File: src/rtl/vga_game_pkg.sv
// Shared constants, state/direction types and the per-axis bounce step used by
// the block game logic.
package vga_game_pkg;

    localparam int unsigned H_ACTIVE       = 800;
    localparam int unsigned V_ACTIVE       = 600;
    localparam logic [7:0]  DEF_BLK_COLOUR = 8'hFF;
    localparam logic [7:0]  DEF_BG_COLOUR  = 8'h00;
    localparam int unsigned SPD_W          = 4;

    typedef enum logic {
        ST_RUN   = 1'b0,
        ST_PAUSE = 1'b1
    } state_e;

    typedef enum logic {
        DIR_INC = 1'b0,
        DIR_DEC = 1'b1
    } dir_e;

    typedef struct packed {
        logic [9:0] pos;
        dir_e       dir;
    } axis_t;

    // One bounce step on a single axis; limit is the largest legal position.
    function automatic axis_t axis_move(
        input logic [9:0]       pos,
        input dir_e             dir,
        input logic [SPD_W-1:0] speed,
        input logic [10:0]      limit
    );
        axis_t       res;
        logic [10:0] pos_w;
        logic [10:0] spd_w;
        logic [10:0] sum_w;
        pos_w   = {1'b0, pos};
        spd_w   = {{(11-SPD_W){1'b0}}, speed};
        sum_w   = pos_w + spd_w;
        res.pos = pos;
        res.dir = dir;
        case (dir)
            DIR_INC: begin
                if (sum_w >= limit) begin
                    res.pos = limit[9:0];
                    res.dir = DIR_DEC;
                end else begin
                    res.pos = sum_w[9:0];
                    res.dir = DIR_INC;
                end
            end
            DIR_DEC: begin
                if (pos_w <= spd_w) begin
                    res.pos = 10'd0;
                    res.dir = DIR_INC;
                end else begin
                    res.pos = pos - spd_w[9:0];
                    res.dir = DIR_DEC;
                end
            end
            default: begin
                res.pos = pos;
                res.dir = DIR_INC;
            end
        endcase
        return res;
    endfunction

endpackage

File: src/rtl/block_pixel_render.sv
// Registered pixel colour: block colour inside the block rectangle, background
// elsewhere in the active area, black during blanking.
module block_pixel_render #(
    parameter int unsigned H_ACTIVE   = vga_game_pkg::H_ACTIVE,
    parameter int unsigned V_ACTIVE   = vga_game_pkg::V_ACTIVE,
    parameter int unsigned BLK_W      = 40,
    parameter int unsigned BLK_H      = 40,
    parameter logic [7:0]  BLK_COLOUR = vga_game_pkg::DEF_BLK_COLOUR,
    parameter logic [7:0]  BG_COLOUR  = vga_game_pkg::DEF_BG_COLOUR
) (
    input  logic       clk,
    input  logic       rst,
    input  logic [9:0] blk_x_i,
    input  logic [9:0] blk_y_i,
    input  logic [9:0] pix_x_i,
    input  logic [9:0] pix_y_i,
    output logic [7:0] vga_data_o
);

    logic       x_in_s;
    logic       y_in_s;
    logic       active_s;
    logic [7:0] colour_d;
    logic [7:0] colour_q;

    // Compare at 11 bits so blk + size cannot wrap.
    assign x_in_s   = ({1'b0, pix_x_i} >= {1'b0, blk_x_i}) &&
                      ({1'b0, pix_x_i} <  ({1'b0, blk_x_i} + 11'(BLK_W)));
    assign y_in_s   = ({1'b0, pix_y_i} >= {1'b0, blk_y_i}) &&
                      ({1'b0, pix_y_i} <  ({1'b0, blk_y_i} + 11'(BLK_H)));
    assign active_s = ({1'b0, pix_x_i} < 11'(H_ACTIVE)) &&
                      ({1'b0, pix_y_i} < 11'(V_ACTIVE));

    // Colour select for the current pixel.
    always_comb begin
        colour_d = 8'h00;
        if (x_in_s && y_in_s) begin
            colour_d = BLK_COLOUR;
        end else if (active_s) begin
            colour_d = BG_COLOUR;
        end else begin
            colour_d = 8'h00;
        end
    end

    // Output register giving the one-pixel latency.
    always_ff @(posedge clk) begin
        if (rst) begin
            colour_q <= 8'h00;
        end else begin
            colour_q <= colour_d;
        end
    end

    assign vga_data_o = colour_q;

endmodule

File: src/rtl/block_bounce_ctrl.sv
// Bouncing-block game logic: frame tick detection, run/pause FSM, speed
// selection, per-frame position update and pixel rendering.
module block_bounce_ctrl #(
    parameter int unsigned H_ACTIVE   = vga_game_pkg::H_ACTIVE,
    parameter int unsigned V_ACTIVE   = vga_game_pkg::V_ACTIVE,
    parameter int unsigned BLK_W      = 40,
    parameter int unsigned BLK_H      = 40,
    parameter int unsigned X0         = 380,
    parameter int unsigned Y0         = 280,
    parameter int unsigned MAX_SPEED  = 7,
    parameter logic [7:0]  BLK_COLOUR = vga_game_pkg::DEF_BLK_COLOUR,
    parameter logic [7:0]  BG_COLOUR  = vga_game_pkg::DEF_BG_COLOUR
) (
    input  logic       clk,
    input  logic       rst,
    input  logic       key_flag1,
    input  logic       key_flag2,
    input  logic [9:0] vga_xide,
    input  logic [9:0] vga_yide,
    output logic [7:0] vga_data,
    output logic [9:0] blk_x,
    output logic [9:0] blk_y,
    output logic       paused
);

    import vga_game_pkg::*;

    localparam logic [10:0]      X_LIMIT     = 11'(H_ACTIVE - BLK_W);
    localparam logic [10:0]      Y_LIMIT     = 11'(V_ACTIVE - BLK_H);
    localparam logic [9:0]       Y_LAST_ROW  = 10'(V_ACTIVE - 1);
    localparam logic [9:0]       Y_BLANK_ROW = 10'(V_ACTIVE);
    localparam logic [SPD_W-1:0] SPD_MAX     = SPD_W'(MAX_SPEED);
    localparam logic [SPD_W-1:0] SPD_ONE     = SPD_W'(1);

    logic [9:0]       y_prev_q;
    logic             tick_s;
    state_e           state_q;
    state_e           state_d;
    logic [SPD_W-1:0] speed_q;
    logic [SPD_W-1:0] speed_d;
    logic [9:0]       blk_x_q;
    logic [9:0]       blk_x_d;
    logic [9:0]       blk_y_q;
    logic [9:0]       blk_y_d;
    dir_e             dir_x_q;
    dir_e             dir_x_d;
    dir_e             dir_y_q;
    dir_e             dir_y_d;
    axis_t            move_x_s;
    axis_t            move_y_s;

    // One tick per frame: last active line to first blanking line.
    assign tick_s = (y_prev_q == Y_LAST_ROW) && (vga_yide == Y_BLANK_ROW);

    // Run/pause next-state logic.
    always_comb begin
        state_d = state_q;
        case (state_q)
            ST_RUN: begin
                if (key_flag2) state_d = ST_PAUSE;
                else           state_d = ST_RUN;
            end
            ST_PAUSE: begin
                if (key_flag2) state_d = ST_RUN;
                else           state_d = ST_PAUSE;
            end
            default: state_d = ST_RUN;
        endcase
    end

    // Speed steps 1..MAX_SPEED and wraps back to 1.
    always_comb begin
        speed_d = speed_q;
        if (key_flag1) begin
            if (speed_q >= SPD_MAX) speed_d = SPD_ONE;
            else                    speed_d = speed_q + SPD_ONE;
        end else begin
            speed_d = speed_q;
        end
    end

    // Position update: the move uses the speed in effect before any key this cycle.
    always_comb begin
        move_x_s = axis_move(blk_x_q, dir_x_q, speed_q, X_LIMIT);
        move_y_s = axis_move(blk_y_q, dir_y_q, speed_q, Y_LIMIT);
        blk_x_d  = blk_x_q;
        blk_y_d  = blk_y_q;
        dir_x_d  = dir_x_q;
        dir_y_d  = dir_y_q;
        if (tick_s && (state_q == ST_RUN)) begin
            blk_x_d = move_x_s.pos;
            dir_x_d = move_x_s.dir;
            blk_y_d = move_y_s.pos;
            dir_y_d = move_y_s.dir;
        end else begin
            blk_x_d = blk_x_q;
            blk_y_d = blk_y_q;
            dir_x_d = dir_x_q;
            dir_y_d = dir_y_q;
        end
    end

    // State registers.
    always_ff @(posedge clk) begin
        if (rst) begin
            y_prev_q <= 10'd0;
            state_q  <= ST_RUN;
            speed_q  <= SPD_ONE;
            blk_x_q  <= 10'(X0);
            blk_y_q  <= 10'(Y0);
            dir_x_q  <= DIR_INC;
            dir_y_q  <= DIR_INC;
        end else begin
            y_prev_q <= vga_yide;
            state_q  <= state_d;
            speed_q  <= speed_d;
            blk_x_q  <= blk_x_d;
            blk_y_q  <= blk_y_d;
            dir_x_q  <= dir_x_d;
            dir_y_q  <= dir_y_d;
        end
    end

    assign blk_x  = blk_x_q;
    assign blk_y  = blk_y_q;
    assign paused = (state_q == ST_PAUSE);

    block_pixel_render #(
        .H_ACTIVE   (H_ACTIVE),
        .V_ACTIVE   (V_ACTIVE),
        .BLK_W      (BLK_W),
        .BLK_H      (BLK_H),
        .BLK_COLOUR (BLK_COLOUR),
        .BG_COLOUR  (BG_COLOUR)
    ) u_render (
        .clk        (clk),
        .rst        (rst),
        .blk_x_i    (blk_x_q),
        .blk_y_i    (blk_y_q),
        .pix_x_i    (vga_xide),
        .pix_y_i    (vga_yide),
        .vga_data_o (vga_data)
    );

endmodule

File: config.mk
export PLATFORM = ihp-sg13g2
export DESIGN_NAME = block_bounce_ctrl
export DESIGN_NICKNAME = d
export VERILOG_FILES = /design/src/rtl/vga_game_pkg.sv /design/src/rtl/block_pixel_render.sv /design/src/rtl/block_bounce_ctrl.sv
export SDC_FILE = /design/constraint.sdc
export NUM_CORES = 1
export LEC_CHECK = 0
export BUFFER_PORTS_ARGS = -buffer_cell sg13g2_buf_4
export CAP_MARGIN = 10
export CORE_UTILIZATION = 50
export CTS_BUF_LIST = sg13g2_buf_8
export CTS_CLUSTER_DIAMETER = 40
export DETAILED_ROUTE_END_ITERATION = 12
export PLACE_DENSITY = 0.73
export SLEW_MARGIN = 20
export SYNTH_ARGS = -nofsm -noshare
export SYNTH_HDL_FRONTEND = slang
export SYNTH_SLANG_ARGS = --single-unit
export TNS_END_PERCENT = 5
File: constraint.sdc
create_clock -name clk -period 1.4 [get_ports clk]
set_input_delay 0.14 -clock clk [delete_from_list [all_inputs] [get_ports clk]]
set_output_delay 0.14 -clock clk [all_outputs]
set_load 0.02 [all_outputs]
Yosys cells after proc, flatten, opt, wreduce, memory -nomap -nowiden
Cells that the tools add are included.

Eq/ne operators: 2. Bitwise logic cells: 3. Reduce and logical (&&, ||, !) cells: 5. Mux-type cells: 11. Add/subtract/negate cells: 7. Order comparisons: 9.

Operator list (count): $mux 11 (4); $pmux 11 s2 (2); $add 10x4->11 (2); $add 10x6->11 const B (2); $ge 11x10->1 const B (2); $lt 10x11->1 (2); $eq 10x10->1 const B (2); $ge 10x10->1 (2); $le 10x4->1 (2); $sub 10x4->10 (2); $mux 8 (1); $logic_and 1x1->1 (5); $add 4x1->4 const B (1); $ge 4x3->1 const B (1); $mux 4 (1); $not 1->1 (3); $mux 1 (2); $pmux 1 s2 (1).

Logic and storage cells: 45. Flip-flop bits (word level): 45. Input port bits: 24.

Logic depth before layout (Yosys ltp)
Gate-level depths: netlist of run 1.

Depth after elaboration: 5. Mapped depth: 9. Gate-level depth less buffers: 7.

By module
From an unflattened synthesis of run 1, not the netlist that was laid out.

Cells, all modules: 527. Area, all modules: 6565.7 um^2.

By module, submodules not included: block_bounce_ctrl (instances 1, seq. area each 1763.6 um^2, cells each 366, area an instance 4980.2 um^2); block_pixel_render (instances 1, seq. area each 49.0 um^2, cells each 161, area an instance 1585.5 um^2).

Worst setup path before layout of run 1
No wires, ideal clock.

Kind: register to register. From: register blk_y_q[1] (netlist: blk_y[1]). To: register blk_y_q[6] (netlist: blk_y[6]). Path buffers: 2. Path slack: -90 ps. Arrival time: 1352 ps. Required time: 1262 ps. Cell stages (with the launch flop): 10. Cells stage by stage: dfrbpq_1 buf_16 or2_1 a221oi_1 nor3_2 o21ai_1 buf_4 and3_1 o21ai_1 a221oi_1.

Longest elaborated chain between the ends: 4.

Ends and longest elaborated chain: start, declared (line block_bounce_ctrl.sv:43) `logic [9:0] blk_y_q;`; start signal, assigned (line block_bounce_ctrl.sv:110) `blk_y_q <= 10'(Y0);`; start signal, assigned (line block_bounce_ctrl.sv:118) `blk_y_q <= blk_y_d;`; $add 10x4->11 (line vga_game_pkg.sv:39) `sum_w = pos_w + spd_w;`; $ge 11x10->1 (line vga_game_pkg.sv:44) `if (sum_w >= limit) begin`; $mux 11 (line vga_game_pkg.sv:44); $pmux 11 s2 * (line vga_game_pkg.sv:42) `case (dir)`.

Every way passes the cells marked *; elsewhere a longest branch is shown, timed or not. A chain may end at the register's enable or synchronous reset.

Worst setup path after layout of run 1
From: register speed_q[1]. To: register blk_y_q[8] (netlist: blk_y[8]).

Longest elaborated chain between the ends: 4.

Ends and longest elaborated chain: start, declared (line block_bounce_ctrl.sv:39) `logic [SPD_W-1:0] speed_q;`; start signal, assigned (line block_bounce_ctrl.sv:116) `speed_q <= speed_d;`; $add 10x4->11 (line vga_game_pkg.sv:39); $ge 11x10->1 (line vga_game_pkg.sv:44); $mux 11 (line vga_game_pkg.sv:44); $pmux 11 s2 * (line vga_game_pkg.sv:42).

Marks and branches as above.

==> impl_metrics.ini, run 1 <==
[pwr]
p_seq_frac = 0.564
power_density_nw_per_um2 = 313
peakVddDrop_v = 0.00574
p_int_mw = 2.05
leakage_nw = 311
p_sw_mw = 0.488
pwr-share-clk = 0.320
swShare = 0.192
combinationalPowerShare = 0.115

[floorplanning]
die_x_um = 149
core-area_um2 = 12400
start_util = 0.520
dieArea_um2 = 22100
die_h_um = 149
num_io_pins = 53
core.rowCount = 29
taps = 0

[worst_setup_path]
crit_type = flip-flop to flip-flop
crit_fanout = 7
worst-r2r-cell-count = 9
arrival_ps = 1500
start_kind = flip-flop
worstReg2RegStart = speed_q[1]
r2r_slack_ps = -50
critPathCaptureType = flip-flop
timing.rr.end = blk_y[8]
required_ps = 1450

[yosys]
synth_cells = 521
yosys_most_used_dff = dfrbpq_1
synth_comb_area_leader = simple AND/OR/NAND/NOR gates
synth_largest_area_cell = dfrbpq_1
yosysWarnings = 1
syn_area_um2 = 6460
synthMuxAreaShare = 0.0115
synth_compound_area_frac = 0.226
ys_ff_latch = 37
synth_area_leaders = dfrbpq_1, o21ai_1, a21oi_1
synth_top_area_frac = 0.281
yosysSeqAreaShare = 0.281
synthSimpleGateAreaFrac = 0.342
synth.distinct_cells = 34
synth_xor_area_frac = 0.0225
avgSynthCellArea_um2 = 12.4

[cts]
cts_tree = built
path_clk_slew_ps = 30
cts.sinks = 37
htreeDepth = 3
cts.path.max_buffers = 2
numCtsBuffers = 9
clk_latency_ps = 170
ctsHoldBuffers = 0
cts_root_buffer = buf_8

[run]
maxCapViolCount = 0

[route]
drt_iter0_markers = 367
drc = 0
wire_per_inst_um = 22.7
wl_um = 15300
vias_per_cell = 6.09
drt_first_pass_iters = 5
via_count = 4114
drtAntennaViolNets = 0

[timing]
fmax_mhz = 689
period_share = 1.04
setup_viol = 2
worst_slack_ps = -51.9
rsz0062_at_grt = true
finalSetupTns_ps = -91.1
fanout_violations = 0
min_period_ps = 1450
relSlewSlack = 0.884
tightest_slew_ps = 292
fin_worst_skew_ps = 5.21
drv_slew = 0
finalHoldViolCount = 0

[grt]
antenna_found_initial = 0
track_usage = 0.0943
grt_pass1_wl_um = 24400
grt_overflow_total = 0
grt_pass1_vias = 4042
grt_max_degree = 9

[run_status]
violations = negative setup slack
status = complete, but fails checks

[final_layout]
synthToLayoutAreaGrowth_pct = 25.6
drive_gt1_frac = 0.167
seqCellArea_um2 = 1830
fill_cells = 685
final_nets = 695
multi_input_area_um2 = 4000
diodes = 0

[hold_path]
worstHoldPathType = primary input to flip-flop
hold_depth = 2
hp-start = vga_yide[2]
hold_end = y_prev_q[2]

[place]
gp_congestion = 0.469
io_buffers = 52
dp_hpwl_um = 11800
dp_worst_setup_slack_ps = -24.7
[cells in the mapped netlist, types with 2 or more instances]
cell	count
xnor2_1	6
nor2b_1	33
a21o_1	11
nand2_1	39
dfrbpq_1	37
inv_1	27
and2_1	8
nand3_1	22
or3_1	2
nand3b_1	3
nor2_1	44
or2_1	10
nand2b_1	31
o21ai_1	53
a221oi_1	23
a22oi_1	13
nand4_1	6
a21oi_1	40
nor3_2	2
buf_4	7
mux2_1	3
nor4_1	13
xor2_1	4
or4_1	5
and3_1	4
buf_1	28
nor3_1	23
buf_2	13
buf_8	6
[sequential cells by signal, indices dropped and copies added (netlist names)]
| signal | cells |
|---|---|
| paused | 1 |
| u_render.vga_data_o | 1 |
| dir_y_q | 1 |
| blk_y | 10 |
| blk_x | 10 |
| dir_x_q | 1 |
| y_prev_q | 10 |
| speed_q | 3 |
[worst max-delay path by stage]
stage	endpoint	cells past startpoint	startpoint	slack, ps
final	blk_y[8]	9	speed_q[1]	-50
after global routing	blk_y[8]	9	speed_q[0]	-140
after CTS	blk_x[7]	10	blk_x[4]	5
after detailed placement	blk_y[7]	8	speed_q[1]	-20
after global placement	blk_y[1]	8	speed_q[1]	10
after floorplan	blk_y[1]	9	blk_y[1]	-30
[power groups by stage]
stage | Sequential [mW] | Clock, mW | Combinational (mW)
3_5_place_dp | 1.44 | 0 | 0.261
2_1_floorplan | 1.44 | 0 | 0.170
3_3_place_gp | 1.44 | 0 | 0.252
4_1_cts | 1.43 | 0.827 | 0.262
5_1_grt | 1.44 | 0.878 | 0.323
6_report | 1.43 | 0.813 | 0.293
[per-stage QoR]
stage	instances	hold slack, ps	instance area [um^2]	power, mW	utilization
detailed placement	645	311	7610	1.70	0.613
global route	676	120	8120	2.64	0.654
floorplan	557	230	6760	1.61	-
global placement	645	308	7610	1.70	0.613
finish	676	133	8120	2.54	0.654
CTS	664	121	7890	2.52	0.636
[placed cells by master (no fill, tap or decap), drive strengths merged]
master    n
a221oi   23
nand3b    3
o21ai    53
xnor2     6
and4      1
or3       2
nand4     6
a21o     11
mux2      4
xor2      4
inv      34
and3      4
nand2    39
nand2b   31
tiehi    37
buf     167
or4       5
nor2     45
nand3    22
nor4     13
dfrbpq   37
nor2b    33
and2      8
a21oi    40
or2      10
a22oi    13
nor3     25
[what timing repair did]
action	4_1_cts	5_1_grt
pin swaps	5	11
setup buffers	3	12
gates resized for setup	2	23
endpoints found under the setup margin	3	21
[critical path, stage by stage (launching register included)]
cell and delay [ps]:
dfrbpq_2 220, buf_8 90, nand2b_2 80, a221oi_1 90
or3_1 210, buf_1 110, nor4_2 180, o21ai_1 100
a221oi_1 170, nand2_1 90
[logic make-up (layout without fill, tap and decap cells)]
logic type | Yosys count | in the layout
compound gates | 140 | 140
xor+xnor | 10 | 10
buf+inv | 82 | 201
flops | 37 | 37
mux | 4 | 4
other cells | 1 | 37
simple gates | 247 | 247
[per-layer routing]
metal / vias up / track usage / routed length, um / share of wire
Metal1: 2117 / - / - / -
Metal3: 176 / 0.143 / 6310 / 0.41
Metal4: 2 / 0.00459 / 871 / 0.057
Metal5: - / 0 / 28 / 0.0018
Metal2: 1819 / 0.241 / 8120 / 0.53
[final cells by class]
class                      instances  share of cell area
multi-input combinational        401               0.492
clock inverter                     7             0.00469
tie                               37              0.0331
sequential                        37               0.225
inverter                          27              0.0181
clock buffer                       9              0.0262
timing repair buffer             158               0.201
Note: power is estimated with default switching activity, not from simulation.
==> run 2, diff against run 1 <==
--- a/config.mk
+++ b/config.mk
@@ -7,11 +7,10 @@
 export LEC_CHECK = 0
 export BUFFER_PORTS_ARGS = -buffer_cell sg13g2_buf_4
 export CAP_MARGIN = 10
-export CORE_UTILIZATION = 50
+export CORE_UTILIZATION = 35
 export CTS_BUF_LIST = sg13g2_buf_8
 export CTS_CLUSTER_DIAMETER = 40
 export DETAILED_ROUTE_END_ITERATION = 12
-export PLACE_DENSITY = 0.73
 export SLEW_MARGIN = 20
 export SYNTH_ARGS = -nofsm -noshare
 export SYNTH_HDL_FRONTEND = slang
==> constraint.sdc (replaced) <==
create_clock -name clk -period 1.7 [get_ports clk]
set_input_delay 0.17 -clock clk [delete_from_list [all_inputs] [get_ports clk]]
set_output_delay 0.17 -clock clk [all_outputs]
set_load 0.02 [all_outputs]
==> impl_metrics.ini, run 2 (synthesis results as in run 1) <==
[route]
wire_per_inst_um = 23.8
drc = 0
drt_iter0_markers = 267
wl_um = 14800
drt_first_pass_iters = 4
via_count = 3866
vias_per_cell = 6.24
drtAntennaViolNets = 0

[worst_setup_path]
crit_type = flip-flop to flip-flop
crit_fanout = 7
arrival_ps = 1530
start_kind = flip-flop
slowest_stage = dfrbpq_1
worst-path-buf-inv = 0
cpPeakStageDelay_ps = 230
path_delay_family = simple AND/OR/NAND/NOR gates
path_cells = nor2b_1 > a221oi_1 > or3_1 > nor3_1 > xor2_1 > a221oi_1 > nor4_1
crit_path_frequent_cell = a221oi_1
required_ps = 1700
critPathCaptureType = flip-flop

[pwr]
leakage_nw = 675
power_density_nw_per_um2 = 270
peakVddDrop_v = 0.00431

[final_layout]
drive_gt1_frac = 0.111
final_cell_mix = o21ai_1, buf_4, buf_1
design_area_um2 = 7500
final_common_cell = o21ai_1
final_nets = 643
synthToLayoutAreaGrowth_pct = 16.0
diodes = 0

[grt]
grt_max_degree = 9
track_usage = 0.0703
grt_overflow_total = 0
antenna_found_initial = 0
grt_pass1_wl_um = 23900
grt_pass1_vias = 3781

[cts]
ctsHoldBuffers = 0
cts-resized-gates = 0
cts.sinks = 37
path_clk_slew_ps = 30
clk_latency_ps = 170
htreeDepth = 3
cts_tree = built
cts_root_buffer = buf_8
cts.path.max_buffers = 2
numCtsBuffers = 9
cts_setup_buffers = 0

[floorplanning]
num_io_pins = 53
die_h_um = 171
die_x_um = 171
core.rowCount = 35
taps = 0
core-area_um2 = 17900
dieArea_um2 = 29200
start_util = 0.361

[timing]
period_share = 0.904
tightest_slew_ps = 291
fmax_mhz = 651
min_period_ps = 1540
finalHoldViolCount = 0
rsz0062_at_grt = false
finalSetupTns_ps = 0
fanout_violations = 0
relSlewSlack = 0.884
fin_worst_skew_ps = 4.08
setup_viol = 0
drv_slew = 0

[place]
io_buffers = 52
placed_cell_area_um2 = 7270
dp_hpwl_um = 12000
gp_congestion = 0.490

[hold_path]
worstHoldPathType = primary input to flip-flop

[run_status]
status = completed

[run]
maxCapViolCount = 0
run 2: path summary, 6_finish.rpt:
check	startpoint	endpoint	slack, ps	depth (start not counted)
setup / recovery	speed_q[1]	blk_y[7]	160	7
hold / removal	vga_yide[2]	y_prev_q[2]	160	2
setup reg to reg	speed_q[1]	blk_y[7]	160	7
hold reg to reg	blk_y[8]	blk_y[9]	320	2
run 2: final cells by class:
cell class | instances | area [um^2]
clock buffer | 9 | 212
inverter | 27 | 147
clock inverter | 3 | 16.3
sequential | 37 | 1810
fill | 1187 | 10400
tie | 37 | 269
timing repair buffer | 106 | 1150
multi-input combinational | 401 | 3880
run 2: where the power goes:
| group | total [mW] | internal [mW] | switching, mW |
|---|---|---|---|
| clock | 0.636 | 0.393 | 0.242 |
| sequential | 1.18 | 1.17 | 0.0110 |
| combinational | 0.207 | 0.0960 | 0.111 |
| total | 2.02 | 1.66 | 0.364 |
run 2: worst register-to-register path, stage delays in order (launching register included):
cell,delay [ps]
dfrbpq_1,230
nor2b_1,200
a221oi_1,100
or3_1,180
nor3_1,190
xor2_1,160
a221oi_1,80
nor4_1,220
run 2: layer usage:
layer,global-route usage,part of all wire,up-vias,routed length (um)
Metal1,-,-,1998,-
Metal2,0.178,0.52,1734,7720
Metal3,0.109,0.44,134,6450
Metal4,0.00156,0.041,0,602
Metal5,0,0,-,0
run 2: stage by stage:
stage / power [mW] / std cells / worst slack [ps] / hold slack [ps] / utilization
after CTS: 2.04 / 620 / 171 / 149 / 0.419
after global routing: 2.11 / 620 / 3.47 / 143 / 0.419
after global placement: 1.39 / 608 / 177 / 298 / 0.406
after detailed placement: 1.39 / 608 / 146 / 313 / 0.406
final: 2.02 / 620 / 163 / 163 / 0.419
after floorplan: 1.32 / 557 / 210 / 260 / -
==> run 3, diff against run 2 <==
--- a/config.mk
+++ b/config.mk
@@ -5,6 +5,7 @@
 export SDC_FILE = /design/constraint.sdc
 export NUM_CORES = 1
 export LEC_CHECK = 0
+export ABC_AREA = 1
 export BUFFER_PORTS_ARGS = -buffer_cell sg13g2_buf_4
 export CAP_MARGIN = 10
 export CORE_UTILIZATION = 35
==> constraint.sdc (replaced) <==
create_clock -name clk -period 1.7 [get_ports clk]
set_input_delay 0.085 -clock clk [delete_from_list [all_inputs] [get_ports clk]]
set_output_delay 0.085 -clock clk [all_outputs]
set_load 0.02 [all_outputs]
==> impl_metrics.ini, run 3 <==
[timing]
finalSetupTns_ps = 0
fmax_mhz = 633
fin_worst_skew_ps = 5.20
tightest_slew_ps = 296
fanout_violations = 0
drv_slew = 0
worst_slack_ps = 119
min_period_ps = 1580
relSlewSlack = 0.882
period_share = 0.930
setup_viol = 0
finalHoldViolCount = 0

[cts]
clk_latency_ps = 180
path_clk_slew_ps = 30
cts_tree = built
htreeDepth = 3
numCtsBuffers = 9
ctsHoldBuffers = 0
cts.sinks = 37
cts_root_buffer = buf_8
cts.path.max_buffers = 2

[route]
wl_um = 13100
via_count = 3423
drtAntennaViolNets = 0
vias_per_cell = 5.71
wire_per_inst_um = 21.9
drt_iter0_markers = 246
drc = 0
drt_first_pass_iters = 4

[final_layout]
diodes = 0
drive_gt1_frac = 0.150
fin_cells = 599
final_cell_mix = nand2_1, inv_1, buf_4
synthToLayoutAreaGrowth_pct = 23.5
final_common_cell = nand2_1
final_nets = 622
design_area_um2 = 6980

[pwr]
finalPower_mw = 2.01
power_density_nw_per_um2 = 288
peakVddDrop_v = 0.0130
leakage_nw = 581

[worst_setup_path]
crit_fanout = 5
required_ps = 1760
crit_type = flip-flop to flip-flop
slowest_stage = dfrbpq_2
crit_path_frequent_cell = nand2_1
cpPeakStageDelay_ps = 210
path_cells = buf_2 > nand2_1 > nand2b_1 > o21ai_1 > nand2_1 > nand2_2 > nand4_1 > nand2_1 > nand2_1 > nand2_1 > nand2_2 > nand2_1 > o21ai_1 > nand2_1
arrival_ps = 1640
start_kind = flip-flop
critPathCaptureType = flip-flop

[yosys]
yosys_most_used_dff = dfrbpq_1
synth.distinct_cells = 28
ys_ff_latch = 37
synth_cells = 486
synth_largest_area_cell = dfrbpq_1
synth_top_area_frac = 0.321
yosysMostFrequentCell = nand2_1
syn_area_um2 = 5650
yosysWarnings = 1
yosysSeqAreaShare = 0.321
avgSynthCellArea_um2 = 11.6
synth_area_leaders = dfrbpq_1, nand2_1, a21oi_1
synth_common_cells = nand2_1, inv_1, a21oi_1

[place]
dp_worst_setup_slack_ps = 8.16
dpl.cell_count = 576
placed_cell_area_um2 = 6630
gp_congestion = 0.495
io_buffers = 52
dp_hpwl_um = 10600

[hold_path]
worstHoldPathType = primary input to flip-flop

[floorplanning]
die_x_um = 162
num_io_pins = 53
start_util = 0.358
core-area_um2 = 15800
taps = 0
die_h_um = 162
core.rowCount = 33
dieArea_um2 = 26300

[grt]
grt_max_degree = 9
grt_pass1_vias = 3351
track_usage = 0.0682
grt_overflow_total = 0
antenna_found_initial = 0
grt_pass1_wl_um = 20800

[run]
maxCapViolCount = 0

[run_status]
status = completed
==> run 3: changes by cell type in the layout (fill, tap and decap cells not counted), sizes merged, moves of 13 or more <==
cell	previous run	this run
inv	30	59
xnor2	6	23
nor3	25	6
buf	115	102
a221oi	23	2
nand2b	31	6
nand2	39	114
nor2b	33	7
==> run 3: path summary, 6_finish.rpt <==
kind | startpoint | endpoint | slack (ps) | depth (start not counted)
worst max-delay path | speed_q[0] | blk_x[3] | 120 | 14
worst min-delay path | rst | y_prev_q[9] | 60 | 2
worst max register to register | speed_q[0] | blk_x[3] | 120 | 14
worst min register to register | dir_y_q | dir_y_q | 330 | 2
==> run 3: layout make-up <==
| cell class | instances | area [um^2] |
|---|---|---|
| clock buffer | 9 | 212 |
| clock inverter | 3 | 16.3 |
| fill | 1023 | 8830 |
| inverter | 56 | 314 |
| multi-input combinational | 364 | 3280 |
| sequential | 37 | 1820 |
| tie | 37 | 269 |
| timing repair buffer | 93 | 1070 |
==> run 3: metal layers <==
metal   vias up  wire length (um)  global-route usage
Metal2     1509              6990               0.177
Metal1     1806                 -                   -
Metal3      108              5530               0.104
Metal5        -                 0                   0
Metal4        0               571                   0
==> run 3: power breakdown <==
group	total, mW	switching (mW)	internal (mW)
Combinational	0.171	0.0973	0.0734
Sequential	1.18	0.0105	1.17
Clock	0.660	0.266	0.394
Total	2.01	0.374	1.63
==> run 3: logic make-up after synthesis <==
| logic type | share of synthesized area |
|---|---|
| compound gates | 0.181 |
| xor+xnor | 0.0642 |
| buf+inv | 0.100 |
| other cells | 0.00128 |
| simple gates | 0.333 |
| flops | 0.321 |
==> run 3: what timing repair did <==
action	4_1_cts	5_1_grt
gates resized for setup	0	10
setup buffers	0	11
endpoints found under the setup margin	0	19
==> run 3: worst max-delay path: cells and delay by family, from the launching register on <==
family	cells	cell delay, ps
flops	1	210
compound gates	2	160
buf+inv	1	120
simple gates	11	970
==> run 3: per-stage QoR <==
| stage | util | hold WS [ps] |
|---|---|---|
| final | 0.442 | 64.9 |
| after global routing | 0.442 | 59.1 |
| after CTS | 0.434 | 58.3 |
| after detailed placement | 0.420 | 251 |
| after global placement | 0.420 | 245 |
| after floorplan | - | 188 |
